**src/rtl/cpu_pkg.sv**
```systemverilog
// Shared types and encodings for the controller FSM and instruction decoder.
package cpu_pkg;

    typedef enum logic [2:0] {
        StWait,
        StDecode,
        StWrImm,
        StGetA,
        StGetB,
        StAlu,
        StWrReg
    } state_e;

    typedef enum logic [1:0] {
        NSEL_RN,
        NSEL_RD,
        NSEL_RM
    } nsel_e;

    localparam logic [2:0] OPC_MOV = 3'b110;
    localparam logic [2:0] OPC_ALU = 3'b101;

    localparam logic [1:0] OP_MOV_IMM = 2'b10;
    localparam logic [1:0] OP_MOV_REG = 2'b00;
    localparam logic [1:0] OP_ADD     = 2'b00;
    localparam logic [1:0] OP_CMP     = 2'b01;
    localparam logic [1:0] OP_AND     = 2'b10;
    localparam logic [1:0] OP_MVN     = 2'b11;

    localparam logic [1:0] VSEL_C     = 2'b00;
    localparam logic [1:0] VSEL_PC    = 2'b01;
    localparam logic [1:0] VSEL_IMM   = 2'b10;
    localparam logic [1:0] VSEL_MDATA = 2'b11;

    function automatic logic is_legal(input logic [2:0] opc, input logic [1:0] op);
        return (opc == OPC_ALU) ||
               (opc == OPC_MOV && (op == OP_MOV_IMM || op == OP_MOV_REG));
    endfunction

endpackage

```
**src/rtl/instr_decoder.sv**
```systemverilog
// Combinational field extraction, sign extension and register-index mux for the IR.
module instr_decoder
    import cpu_pkg::*;
#(
    parameter int unsigned WIDTH = 16,
    parameter int unsigned RN_W  = 3
) (
    input  logic [WIDTH-1:0] ir,
    input  nsel_e            nsel,
    output logic [2:0]       opcode,
    output logic [1:0]       op,
    output logic [1:0]       shift,
    output logic [1:0]       alu_op,
    output logic [WIDTH-1:0] sximm8,
    output logic [WIDTH-1:0] sximm5,
    output logic [RN_W-1:0]  rnum,
    output logic             legal
);

    logic [RN_W-1:0] rn, rd, rm;

    assign opcode = ir[15:13];
    assign op     = ir[12:11];
    assign rn     = ir[8 +: RN_W];
    assign rd     = ir[5 +: RN_W];
    assign shift  = ir[4:3];
    assign rm     = ir[0 +: RN_W];
    assign alu_op = ir[12:11];

    assign sximm8 = {{(WIDTH-8){ir[7]}}, ir[7:0]};
    assign sximm5 = {{(WIDTH-5){ir[4]}}, ir[4:0]};

    assign legal = is_legal(opcode, op);

    always_comb begin
        rnum = rn;
        case (nsel)
            NSEL_RN: rnum = rn;
            NSEL_RD: rnum = rd;
            NSEL_RM: rnum = rm;
            default: rnum = rn;
        endcase
    end

endmodule

```
**src/rtl/cpu_controller.sv**
```systemverilog
// Instruction register plus multi-cycle Moore sequencer driving the register/ALU datapath.
module cpu_controller
    import cpu_pkg::*;
#(
    parameter int unsigned WIDTH = 16,
    parameter int unsigned RN_W  = 3
) (
    input  logic             clk,
    input  logic             reset_n,
    input  logic [WIDTH-1:0] in,
    input  logic             load,
    input  logic             s,
    output logic             w,
    output logic             illegal,
    output logic             write,
    output logic             loada,
    output logic             loadb,
    output logic             loadc,
    output logic             loads,
    output logic             asel,
    output logic             bsel,
    output logic [1:0]       vsel,
    output logic [RN_W-1:0]  readnum,
    output logic [RN_W-1:0]  writenum,
    output logic [1:0]       shift,
    output logic [1:0]       ALUop,
    output logic [WIDTH-1:0] sximm8,
    output logic [WIDTH-1:0] sximm5
);

    state_e           state_q;
    logic [WIDTH-1:0] ir_q;
    nsel_e            nsel;

    logic [2:0]      opcode;
    logic [1:0]      op, dec_shift, dec_alu_op;
    logic [RN_W-1:0] rnum;
    logic            legal;

    instr_decoder #(
        .WIDTH(WIDTH),
        .RN_W (RN_W)
    ) u_decoder (
        .ir    (ir_q),
        .nsel  (nsel),
        .opcode(opcode),
        .op    (op),
        .shift (dec_shift),
        .alu_op(dec_alu_op),
        .sximm8(sximm8),
        .sximm5(sximm5),
        .rnum  (rnum),
        .legal (legal)
    );

    logic is_mov_imm, is_mov_reg, is_cmp, is_mvn;
    assign is_mov_imm = (opcode == OPC_MOV) && (op == OP_MOV_IMM);
    assign is_mov_reg = (opcode == OPC_MOV) && (op == OP_MOV_REG);
    assign is_cmp     = (opcode == OPC_ALU) && (op == OP_CMP);
    assign is_mvn     = (opcode == OPC_ALU) && (op == OP_MVN);

    // IR and state update on the same edge, so load+s in WAIT decodes the new word.
    always_ff @(posedge clk) begin
        if (!reset_n) begin
            state_q <= StWait;
            ir_q    <= '0;
        end else begin
            if (state_q == StWait && load) ir_q <= in;
            case (state_q)
                StWait:   if (s) state_q <= StDecode;
                StDecode: begin
                    if (!legal)                   state_q <= StWait;
                    else if (is_mov_imm)          state_q <= StWrImm;
                    else if (is_mov_reg || is_mvn) state_q <= StGetB;
                    else                          state_q <= StGetA;
                end
                StWrImm:  state_q <= StWait;
                StGetA:   state_q <= StGetB;
                StGetB:   state_q <= StAlu;
                StAlu:    state_q <= is_cmp ? StWait : StWrReg;
                StWrReg:  state_q <= StWait;
                default:  state_q <= StWait;
            endcase
        end
    end

    always_comb begin
        w       = 1'b0;
        illegal = 1'b0;
        write   = 1'b0;
        loada   = 1'b0;
        loadb   = 1'b0;
        loadc   = 1'b0;
        loads   = 1'b0;
        asel    = 1'b0;
        bsel    = 1'b0;
        vsel    = VSEL_C;
        nsel    = NSEL_RN;
        shift   = 2'b00;
        ALUop   = 2'b00;
        case (state_q)
            StWait:   w = 1'b1;
            StDecode: illegal = !legal;
            StWrImm: begin
                nsel  = NSEL_RN;
                vsel  = VSEL_IMM;
                write = 1'b1;
            end
            StGetA: begin
                nsel  = NSEL_RN;
                loada = 1'b1;
            end
            StGetB: begin
                nsel  = NSEL_RM;
                loadb = 1'b1;
            end
            StAlu: begin
                shift = dec_shift;
                // MOV reg passes B through the adder with A forced to zero.
                ALUop = is_mov_reg ? OP_ADD : dec_alu_op;
                asel  = is_mov_reg;
                loads = is_cmp;
                loadc = !is_cmp;
            end
            StWrReg: begin
                nsel  = NSEL_RD;
                vsel  = VSEL_C;
                write = 1'b1;
            end
            default: ;
        endcase
    end

    assign readnum  = rnum;
    assign writenum = rnum;

endmodule

```
**config.mk**
```make
export PLATFORM = ihp-sg13g2
export DESIGN_NAME = cpu_controller
export DESIGN_NICKNAME = d
export VERILOG_FILES = /design/src/rtl/cpu_pkg.sv /design/src/rtl/instr_decoder.sv /design/src/rtl/cpu_controller.sv
export SDC_FILE = /design/constraint.sdc
export NUM_CORES = 1
export LEC_CHECK = 0
export BUFFER_PORTS_ARGS = -buffer_cell sg13g2_buf_4
export CAP_MARGIN = 25
export CORE_UTILIZATION = 40
export DETAILED_ROUTE_END_ITERATION = 7
export PLACE_DENSITY = 0.69
export SYNTH_ARGS = -nofsm -noshare
export SYNTH_HDL_FRONTEND = slang
export SYNTH_HIERARCHICAL = 1
export SYNTH_SLANG_ARGS = --single-unit
```
**constraint.sdc**
```tcl
create_clock -name clk -period 1.6 [get_ports clk]
set_clock_uncertainty 0.2 [all_clocks]
set_input_delay 0.24 -clock clk [delete_from_list [all_inputs] [get_ports clk]]
set_output_delay 0.24 -clock clk [all_outputs]
set_load 0.1 [all_outputs]
```
==> summary.md, run 1 <==
| Metric | Value |
|---|---|
| Synth top area share | `0.384` |
| Buffers & Inverters on Critical Path | `3` |
| Post-Syn Instances | `168` |
| CTS tree | `built` |
| DR DRC count | `0` |
| CTS buffer count | `5` |
| Sink Count | `19` |
| Gpl congestion | `0.479` |
| Post-Syn Area | `2420 µm²` |
| CTS Hold Bufs | `0` |
| Fin cells | `232` |
| Grt total ovfl | `0` |
| Status | `finished, final reports clean` |
| Final setup viols | `0` |
| Fin crit period | `1.56 ns` |
| Total GRT Usage | `0.0580` |
| Top-count cell post-synth | `buf_1` |
| Die width | `113 µm` |
| H-tree Lvls | `2` |
| Worst VDD drop | `3.48 mV` |
| Slew Limit Fails | `0` |
| Multi-input logic area | `1080 µm²` |
| Crit path largest cell delay | `0.22 ns` |
| Unrepaired setup endpoints after global routing | `yes` |
| Clock Path Buffers | `2` |
| Leak pwr | `174 nW` |
| Crit. End Element | `output port` |
| Input/output buffers | `70` |
| Boundary Pins | `73` |
| Initial core utilization | `0.415` |
| Share of layout cells above drive strength 1 | `0.448` |
| Yosys warnings | `4` |
| DR WL/cell | `23.7 µm` |
| Largest net degree at the start of global routing | `9` |
| # Taps | `0` |
| Final nets | `251` |
| F_max | `641 MHz` |
| Die footprint | `12700 µm²` |
| HPWL reported at the end of detailed placement | `4470 µm` |
| First DRT Iteration DRCs | `84` |
| Crit-path max FO | `8` |
| Final hold violation count | `0` |
| Root Driver | `buf_4` |
| Total Wirelength | `5500 µm` |
| Core ar. | `5840 µm²` |
| Ys flop type | `dfrbpq_1` |
| Maxcap violations | `0` |
| Count of cell types in the netlist | `24` |
| Top cells by area, synth | `dfrbpq_1, buf_1, mux2_1, and2_1, mux2_2` |
| Global-route wire length before repair | `7770 µm` |
| Initial antenna violation count | `0` |
| Mean Syn Cell Area | `14.4 µm²` |
| Fill cells | `328` |
| FF/Latch Area | `936 µm²` |
| Vias per inst | `5.14` |
| # rows | `20` |
| Initial DRT Pass Iterations | `4` |
| ANT nets after route | `0` |
| Via count | `1192` |
| Post-layout util | `0.602` |
| Required time of the worst setup path | `1.16 ns` |
| Placed cell count | `215` |
| Worst setup SP type | `flop` |
| CP max stage cell | `dfrbpq_2` |
| Clock transition time at the flip-flop clock pins of the worst setup and hold paths | `0.04 ns` |
| Family with the most delay on the worst path | `buffers and inverters` |
| CP Data Arrival Time | `1.12 ns` |
| Vias in the first global route | `1122` |
| Power density cells | `399 nW/µm²` |
| Die height | `113 µm` |
| Path type of the worst min-delay path | `primary input to flop` |
| Flops & latches, synth | `19` |
| TNS Setup | `0 ns` |
| Pins over their fanout limit | `0` |
| Period Utilization, post-route | `0.975` |
| Slew headroom | `0.929` |
| N_diodes | `0` |
| Clk Latency, worst-skew pair | `0.19 ns` |
| Post-synth top cells | `buf_1, and2_1, dfrbpq_1` |
| Synth area leader | `dfrbpq_1` |
| Worst path cell trace | `inv_2, nor2_2, and2_2, buf_2, o21ai_1, a21oi_2, buf_4` |
| Post-synthesis sequential area ratio | `0.384` |
| Layout overhead on the synthesized area | `45.1%` |
| Crit path kind | `flop to output port` |
| Slew @ Worst Pin | `0.178 ns` |
## path summary, 6_finish.rpt
kind,start,endpoint,slack [ns],cells after the start
worst max register to register,state_q[1],ir_q[11],0.23,7
worst min-delay path,reset_n,ir_q[7],0.03,2
worst min register to register,ir_q[9],ir_q[9],0.21,2
worst max-delay path,state_q[1],writenum[2],0.04,7
## final cells by class
class	instances	area share
Clock buffer	7	0.0248
Clock inverter	1	0.00155
Inverter	7	0.0114
Multi-Input combinational cell	90	0.307
Sequential cell	19	0.266
Tie cell	21	0.0434
Timing Repair Buffer	87	0.345
## routing by layer
metal / vias up / GRT usage / wire length, µm
Metal5: - / 0 / 7
Metal2: 509 / 0.150 / 2850
Metal3: 55 / 0.0892 / 2400
Metal4: 3 / 0 / 244
Metal1: 625 / - / -
## placed cells by master, fill, tap and decap left out, types with 2 or more instances in the layout
cell type / netlist / routed
mux2_2: 6 / 6
tiehi: 1 / 19
nor2_2: 0 / 4
nor2b_2: 0 / 2
buf_1: 48 / 16
dfrbpq_1: 19 / 16
dfrbpq_2: 0 / 3
and2_2: 0 / 3
o21ai_1: 6 / 6
nor2_1: 9 / 5
and2_1: 25 / 22
a21oi_2: 0 / 3
buf_4: 0 / 69
nor3_1: 3 / 3
a21oi_1: 6 / 3
nor4_1: 4 / 3
buf_8: 1 / 7
mux2_1: 14 / 14
nand4_1: 2 / 2
tielo: 1 / 2
buf_2: 0 / 2
nand2_2: 1 / 2
nand2b_1: 5 / 5
inv_1: 7 / 7
## report_power, final
group	internal [W]	switching, W	total, W
Combinational	0.000149	0.000305	0.000454
Clock	0.000131	0.000118	0.000249
Sequential	0.000677	0.0000232	0.000700
Total	0.000956	0.000446	0.00140
## timing repair
action                     CTS  global route
setup endpoints to repair    7            11
setup buffers                3             6
resized for setup            3            12
pin swaps                    1             6
## registers in the layout (all words and copies together), names as in the netlist
register / cells
state_q: 3
ir_q: 16
## metrics by stage
stage          worst slack [ns]  hold slack (ns)  total power (W)  area [µm²]
2_1_floorplan            -0.497            0.173          0.00106        2650
5_1_grt                 -0.0344           0.0230          0.00145        3510
6_report                 0.0400           0.0258          0.00140        3510
4_1_cts                 -0.0151           0.0270          0.00141        3400
3_5_place_dp              0.161            0.205          0.00115        3260
3_3_place_gp              0.207            0.192          0.00115        3260
## cells by family after synthesis
kind of cell    synth area share
other cells              0.00599
flops                      0.384
mux                        0.154
compound gates            0.0509
buf+inv                    0.188
simple gates               0.216
No activity file was read; power rests on OpenSTA's default activity.
==> run 2, diff against run 1 <==
CAP_MARGIN = not set   (was 25)
PLACE_DENSITY = 0.74   (was 0.69)
SYNTH_HIERARCHICAL = not set   (was 1)
clock period = 1.35 ns   (was 1.6 ns; I/O delays follow)
==> run 2 against run 1 <==
  * Utilization increased by 13 points
  * The run now ends with negative setup slack unresolved
  * Clock power increased by 9.2%
  * Final cell count increased by 14%
  * Global-route usage increased by 1.3 points
  * Sequential power increased by 18%
==> summary.md, run 2 <==
| Metric | Value |
|---|---|
| Status | `complete, but fails checks` |
| Slew Limit Fails | `0` |
| # Taps | `0` |
| R2r setup slk | `0.11 ns` |
| Mean Syn Cell Area | `13.0 µm²` |
| CTS tree | `built` |
| Post-synth top cells | `buf_1, a21oi_1, dfrbpq_1, nand2_1, nand3_1` |
| Synth area leader | `dfrbpq_1` |
| Failing checks | `negative setup slack` |
| Initial core utilization | `0.418` |
| Crit. End Element | `output port` |
| Multi-input logic area | `973 µm²` |
| Root Driver | `buf_4` |
| Crit-path max FO | `7` |
| Final hold violation count | `0` |
| Pins over their fanout limit | `0` |
| Largest regs | `ir_q (16), state_q (3)` |
| # rows | `19` |
| CTS buffer count | `5` |
| Worst VDD drop | `4.47 mV` |
| Required time of the worst setup path | `0.95 ns` |
| Via count | `1322` |
| Flops & latches, synth | `19` |
| F_max | `737 MHz` |
| First DRT Iteration DRCs | `81` |
| Synth top area share | `0.419` |
| Max FFs per register | `16` |
| Final setup viols | `1` |
| Clk Latency, worst-skew pair | `0.19 ns` |
| FF/Latch Area | `942 µm²` |
| N_diodes | `0` |
| DR WL/cell | `23.0 µm` |
| Core ar. | `5310 µm²` |
| Initial antenna violation count | `0` |
| ANT nets after route | `0` |
| Unrepaired setup endpoints after global routing | `yes` |
| Boundary Pins | `73` |
| Count of cell types in the netlist | `23` |
| Metal4 wire len | `99 µm` |
| Vias in the first global route | `1350` |
| Input/output buffers | `70` |
| Grt total ovfl | `0` |
| Reg2Reg Depth | `7` |
| Period Utilization, post-route | `1.01` |
| Worst setup SP type | `flop` |
| Power density cells | `425 nW/µm²` |
| Total Wirelength | `6100 µm` |
| Final WS setup | `-0.00743 ns` |
| Die height | `109 µm` |
| CP Data Arrival Time | `0.95 ns` |
| Vias per inst | `4.99` |
| Ys flop type | `dfrbpq_1` |
| Yosys warnings | `1` |
| Global-route wire length before repair | `9220 µm` |
| Largest net degree at the start of global routing | `9` |
| DRT Metal2 WL | `3460 µm` |
| Biggest register | `ir_q` |
| Sink Count | `19` |
| HPWL reported at the end of detailed placement | `4680 µm` |
| Crit path kind | `flop to output port` |
| TNS Setup | `-0.00743 ns` |
| Layout overhead on the synthesized area | `74.1%` |
| Fill cells | `256` |
| Die width | `109 µm` |
| Final nets | `286` |
| Top cells by area, synth | `dfrbpq_1, buf_1, a21oi_1, nand3_1, nand2_1` |
| Clock transition time at the flip-flop clock pins of the worst setup and hold paths | `0.04 ns` |
| Metal3 wire length | `2530 µm` |
| Post-Syn Instances | `171` |
| Die footprint | `12000 µm²` |
| FF-to-FF End | `ir_q[6]` |
| Fin crit period | `1.36 ns` |
| Hold_sp | `in[14]` |
| Clock Path Buffers | `2` |
| Post-Syn Area | `2220 µm²` |
| Dpl ws | `0.0728 ns` |
| R2r startpoint | `state_q[2]` |
| Commonest cells after routing, fill and taps aside | `buf_4, a21oi_1, tiehi, nand2_1` |
| Hold Path End | `ir_q[14]` |
| Initial DRT Pass Iterations | `4` |
| Top-count cell post-synth | `buf_1` |
| Most common library cell in the layout ignoring fill and taps | `buf_4` |
| Gpl congestion | `0.560` |
| Path type of the worst min-delay path | `primary input to flop` |
| Post-synthesis sequential area ratio | `0.419` |
| Slew headroom | `0.931` |
| Slew @ Worst Pin | `0.173 ns` |
| DR DRC count | `0` |
| Share of layout cells above drive strength 1 | `0.426` |
| Maxcap violations | `0` |
| Hold Path Cell Cnt | `3` |
| Leak pwr | `130 nW` |
| H-tree Lvls | `2` |
| Total GRT Usage | `0.0706` |
[run 2: changes by cell type after synthesis, moves of 4 or more]
| cell | change |
|---|---|
| nand2b_1 | -5 |
| and2_1 | -15 |
| nor4_1 | -4 |
| nand2_1 | +17 |
| mux2_2 | -6 |
| nand3_1 | +17 |
| a21oi_1 | +18 |
| buf_1 | -8 |
| mux2_1 | -14 |
[run 2: kinds of logic (layout without fill, tap and decap cells)]
kind of cell,count (synthesis),count (layout),synth area share
buf+inv,49,124,0.168
other cells,2,21,0.00654
compound gates,29,29,0.121
simple gates,72,72,0.285
flops,19,19,0.419
[run 2: layout make-up]
class	count	area share
multi-input cells	101	0.252
clock inverters	1	0.00141
inverters	4	0.00939
clock buffers	5	0.0188
tie cells	21	0.0395
flip-flops and latches	19	0.244
repair buffers	114	0.435
[run 2: per-layer routing]
layer / vias up / track usage / share of wire
Metal2: 589 / 0.190 / 0.57
Metal3: 21 / 0.105 / 0.42
Metal4: 0 / 0 / 0.016
Metal5: - / 0 / 0
Metal1: 712 / - / -
[run 2: report_power, final]
| part | internal, W | switching [W] |
|---|---|---|
| clock network | 0.000138 | 0.000134 |
| logic | 0.000182 | 0.000363 |
| registers | 0.000802 | 0.0000225 |
| total | 0.00112 | 0.000519 |
[run 2: worst max path at each step]
stage	start	slack, ns	end	depth (start not counted)
floorplan	state_q[2]	-0.19	writenum[0]	6
global placement	state_q[0]	0.08	shift[1]	4
detailed placement	state_q[2]	0.07	ir_q[12]	6
CTS	state_q[0]	-0.01	shift[1]	4
global route	ir_q[15]	-0.07	loads	5
finish	state_q[1]	-0.007	shift[1]	5
[run 2: timing repair]
| item | 4_1_cts | 5_1_grt |
|---|---|---|
| endpoints found under the hold margin | 16 | 1 |
| gates resized for setup | 23 | 11 |
| endpoints found under the setup margin | 16 | 25 |
| hold buffers | 15 | 1 |
| pin swaps | 5 | 8 |
| cloned | 0 | 0 |
| setup buffers | 3 | 7 |
[run 2: critical path: stages (launching register included)]
cell      delay, ns
dfrbpq_2       0.22
buf_1          0.09
nor2b_2        0.05
and2_2         0.15
and2_1         0.13
buf_8          0.12
[run 2: metrics by stage]
stage / hold WS (ns) / util / cells / total power, W / cell area, µm²
after floorplan: 0.0786 / - / 190 / 0.00120 / 2470
after global placement: 0.0892 / 0.611 / 233 / 0.00132 / 3240
after detailed placement: 0.0992 / 0.611 / 233 / 0.00132 / 3240
after CTS: 0.000238 / 0.706 / 257 / 0.00163 / 3750
after global routing: 0.00486 / 0.728 / 265 / 0.00170 / 3860
final: 0.00315 / 0.728 / 265 / 0.00164 / 3860
==> run 3, diff against run 2 <==
GPL_ROUTABILITY_DRIVEN = 0   (was not set)
SETUP_SLACK_MARGIN = 0.15   (was not set)
==> run 3 against run 2 <==
  * The flow finishes with violations (negative hold slack, negative setup slack)
  * Via count is 21% higher
  * Count of clock-buffer cells in the layout unchanged
  * Routed wire length up 32%
  * Power increased by 7.1%
  * Clock power grew 4%
  * Non-clock buffer count rose by 21
  * Hold slack worse by 0.0033 ns
  * Final area up 16%
  * Die area is the same
  * Critical path type unchanged
  * Critical endpoint is now readnum[1]
==> summary.md, run 3 (synthesis results as in run 2) <==
| Metric | Value |
|---|---|
| Status | `complete, but fails checks` |
| Failing checks | `negative hold slack, negative setup slack` |
| Biggest register | `ir_q` |
| Pins over their fanout limit | `0` |
| CP Data Arrival Time | `0.98 ns` |
| # rows | `19` |
| F_max | `722 MHz` |
| Total Wirelength | `8080 µm` |
| Initial DRT Pass Iterations | `4` |
| Path type of the worst min-delay path | `primary input to flop` |
| Fill cells | `177` |
| Final hold violation count | `1` |
| P_int | `0.00119 W` |
| Total GRT Usage | `0.0763` |
| Final WS setup | `-0.0359 ns` |
| Via count | `1597` |
| Seq pwr share | `0.471` |
| Die footprint | `12000 µm²` |
| R2r startpoint | `ir_q[15]` |
| CTS tree | `built` |
| Largest regs | `ir_q (16), state_q (3)` |
| Hold Slack | `-0.000101 ns` |
| Most common library cell in the layout ignoring fill and taps | `buf_4` |
| Final setup viols | `10` |
| Clock Path Buffers | `2` |
| Post-layout util | `0.841` |
| TNS Setup | `-0.189 ns` |
| Die height | `109 µm` |
| Vias in the first global route | `1453` |
| Largest net degree at the start of global routing | `9` |
| First DRT Iteration DRCs | `105` |
| Input/output buffers | `70` |
| Worst Setup EP | `readnum[1]` |
| # Taps | `0` |
| Unrepaired setup endpoints after global routing | `yes` |
| CTS buffer count | `5` |
| FF-to-FF End | `state_q[2]` |
| Clock transition time at the flip-flop clock pins of the worst setup and hold paths | `0.04 ns` |
| Commonest cells after routing, fill and taps aside | `buf_4, buf_8, buf_1, tiehi, nand3_1` |
| R2r setup slk | `-0.01 ns` |
| DR DRC count | `0` |
| Worst setup SP type | `flop` |
| Core ar. | `5310 µm²` |
| Worst VDD drop | `5.69 mV` |
| Switching Fraction | `0.324` |
| DR WL/cell | `28.2 µm` |
| Clk Latency, worst-skew pair | `0.19 ns` |
| Dpl ws | `0.0907 ns` |
| Required time of the worst setup path | `0.95 ns` |
| Fin crit period | `1.39 ns` |
| Reg2Reg Depth | `9` |
| Initial antenna violation count | `0` |
| Slew @ Worst Pin | `0.187 ns` |
| HPWL reported at the end of detailed placement | `4740 µm` |
| Crit path kind | `flop to output port` |
| Final total power | `0.00176 W` |
| Crit. End Element | `output port` |
| Global-route wire length before repair | `10000 µm` |
| Crit-path max FO | `6` |
| Period Utilization, post-route | `1.03` |
| Grt total ovfl | `0` |
| Root Driver | `buf_4` |
| Gate power share | `0.368` |
| Boundary Pins | `73` |
| Die width | `109 µm` |
| ANT nets after route | `0` |
| Max FFs per register | `16` |
| Leak pwr | `116 nW` |
| Vias per inst | `5.58` |
| Final nets | `307` |
| Sink Count | `19` |
| H-tree Lvls | `2` |
| Slew Limit Fails | `0` |
| Reported net switching power | `0.000569 W` |
| Power density cells | `394 nW/µm²` |
| Layout overhead on the synthesized area | `101%` |
| Slew headroom | `0.925` |
| Setup crit start | `state_q[2]` |
| Clock Power Share | `0.160` |
| Initial core utilization | `0.418` |
| Maxcap violations | `0` |
| Share of layout cells above drive strength 1 | `0.542` |
| N_diodes | `0` |
-- run 3: cell count changes in the layout (fill, tap and decap cells not counted), moves of 5 or more --
cell,delta
buf_8,+18
buf_1,+14
nand2_1,-11
nand2_2,+11
a21oi_1,-10
a21oi_2,+10
buf_4,-9
and2_1,-5
and2_2,+5
-- run 3: through the flow --
step	area [µm²]	instances
after floorplan	2500	190
after global placement	3200	230
after detailed placement	3200	230
after CTS	3990	275
after global routing	4460	286
final	4460	286
-- run 3: power groups by stage --
| stage | Combinational [W] | Clock (W) | Sequential (W) |
|---|---|---|---|
| 6_report | 0.000647 | 0.000282 | 0.000829 |
| 5_1_grt | 0.000669 | 0.000307 | 0.000831 |
| 4_1_cts | 0.000554 | 0.000272 | 0.000825 |
| 3_5_place_dp | 0.000483 | 0 | 0.000830 |
| 3_3_place_gp | 0.000479 | 0 | 0.000828 |
| 2_1_floorplan | 0.000381 | 0 | 0.000821 |
-- run 3: layout make-up --
class / instances / area (µm²) / area share
tie cells: 21 / 152 / 0.0341
multi-input cells: 101 / 1090 / 0.243
clock inverters: 1 / 5.44 / 0.00122
clock buffers: 5 / 72.6 / 0.0163
flip-flops and latches: 19 / 947 / 0.212
repair buffers: 135 / 2150 / 0.483
inverters: 4 / 45.4 / 0.0102
-- run 3: repair_timing --
item | in CTS | in global routing
pin swaps | 15 | 37
setup endpoints to repair | 39 | 42
setup buffers | 25 | 11
hold buffers | 14 | 0
gates resized for setup | 46 | 56
gates cloned | 0 | 0
endpoints found under the hold margin | 14 | 0
-- run 3: metal layers --
layer,vias up,wire length [µm],GRT usage
Metal3,82,2850,0.0960
Metal5,-,2,0
Metal1,755,-,-
Metal2,758,4710,0.228
Metal4,2,511,0
-- run 3: how the worst min path moves through the flow --
stage / startpoint / endpoint / slack [ns] / cells after the start
floorplan: ir_q[10] / ir_q[10] / 0.08 / 2
global placement: ir_q[10] / ir_q[10] / 0.09 / 2
detailed placement: ir_q[10] / ir_q[10] / 0.10 / 2
CTS: in[9] / ir_q[9] / 0.0002 / 3
global route: reset_n / state_q[0] / 0.001 / 3
finish: in[9] / ir_q[9] / -0.0001 / 3
-- run 3: critical path, stage by stage, from the launching register on --
cell and delay (ns):
dfrbpq_2 0.24, inv_8 0.04, nor2_2 0.08, buf_8 0.10
buf_1 0.09, a21oi_2 0.10, buf_8 0.13
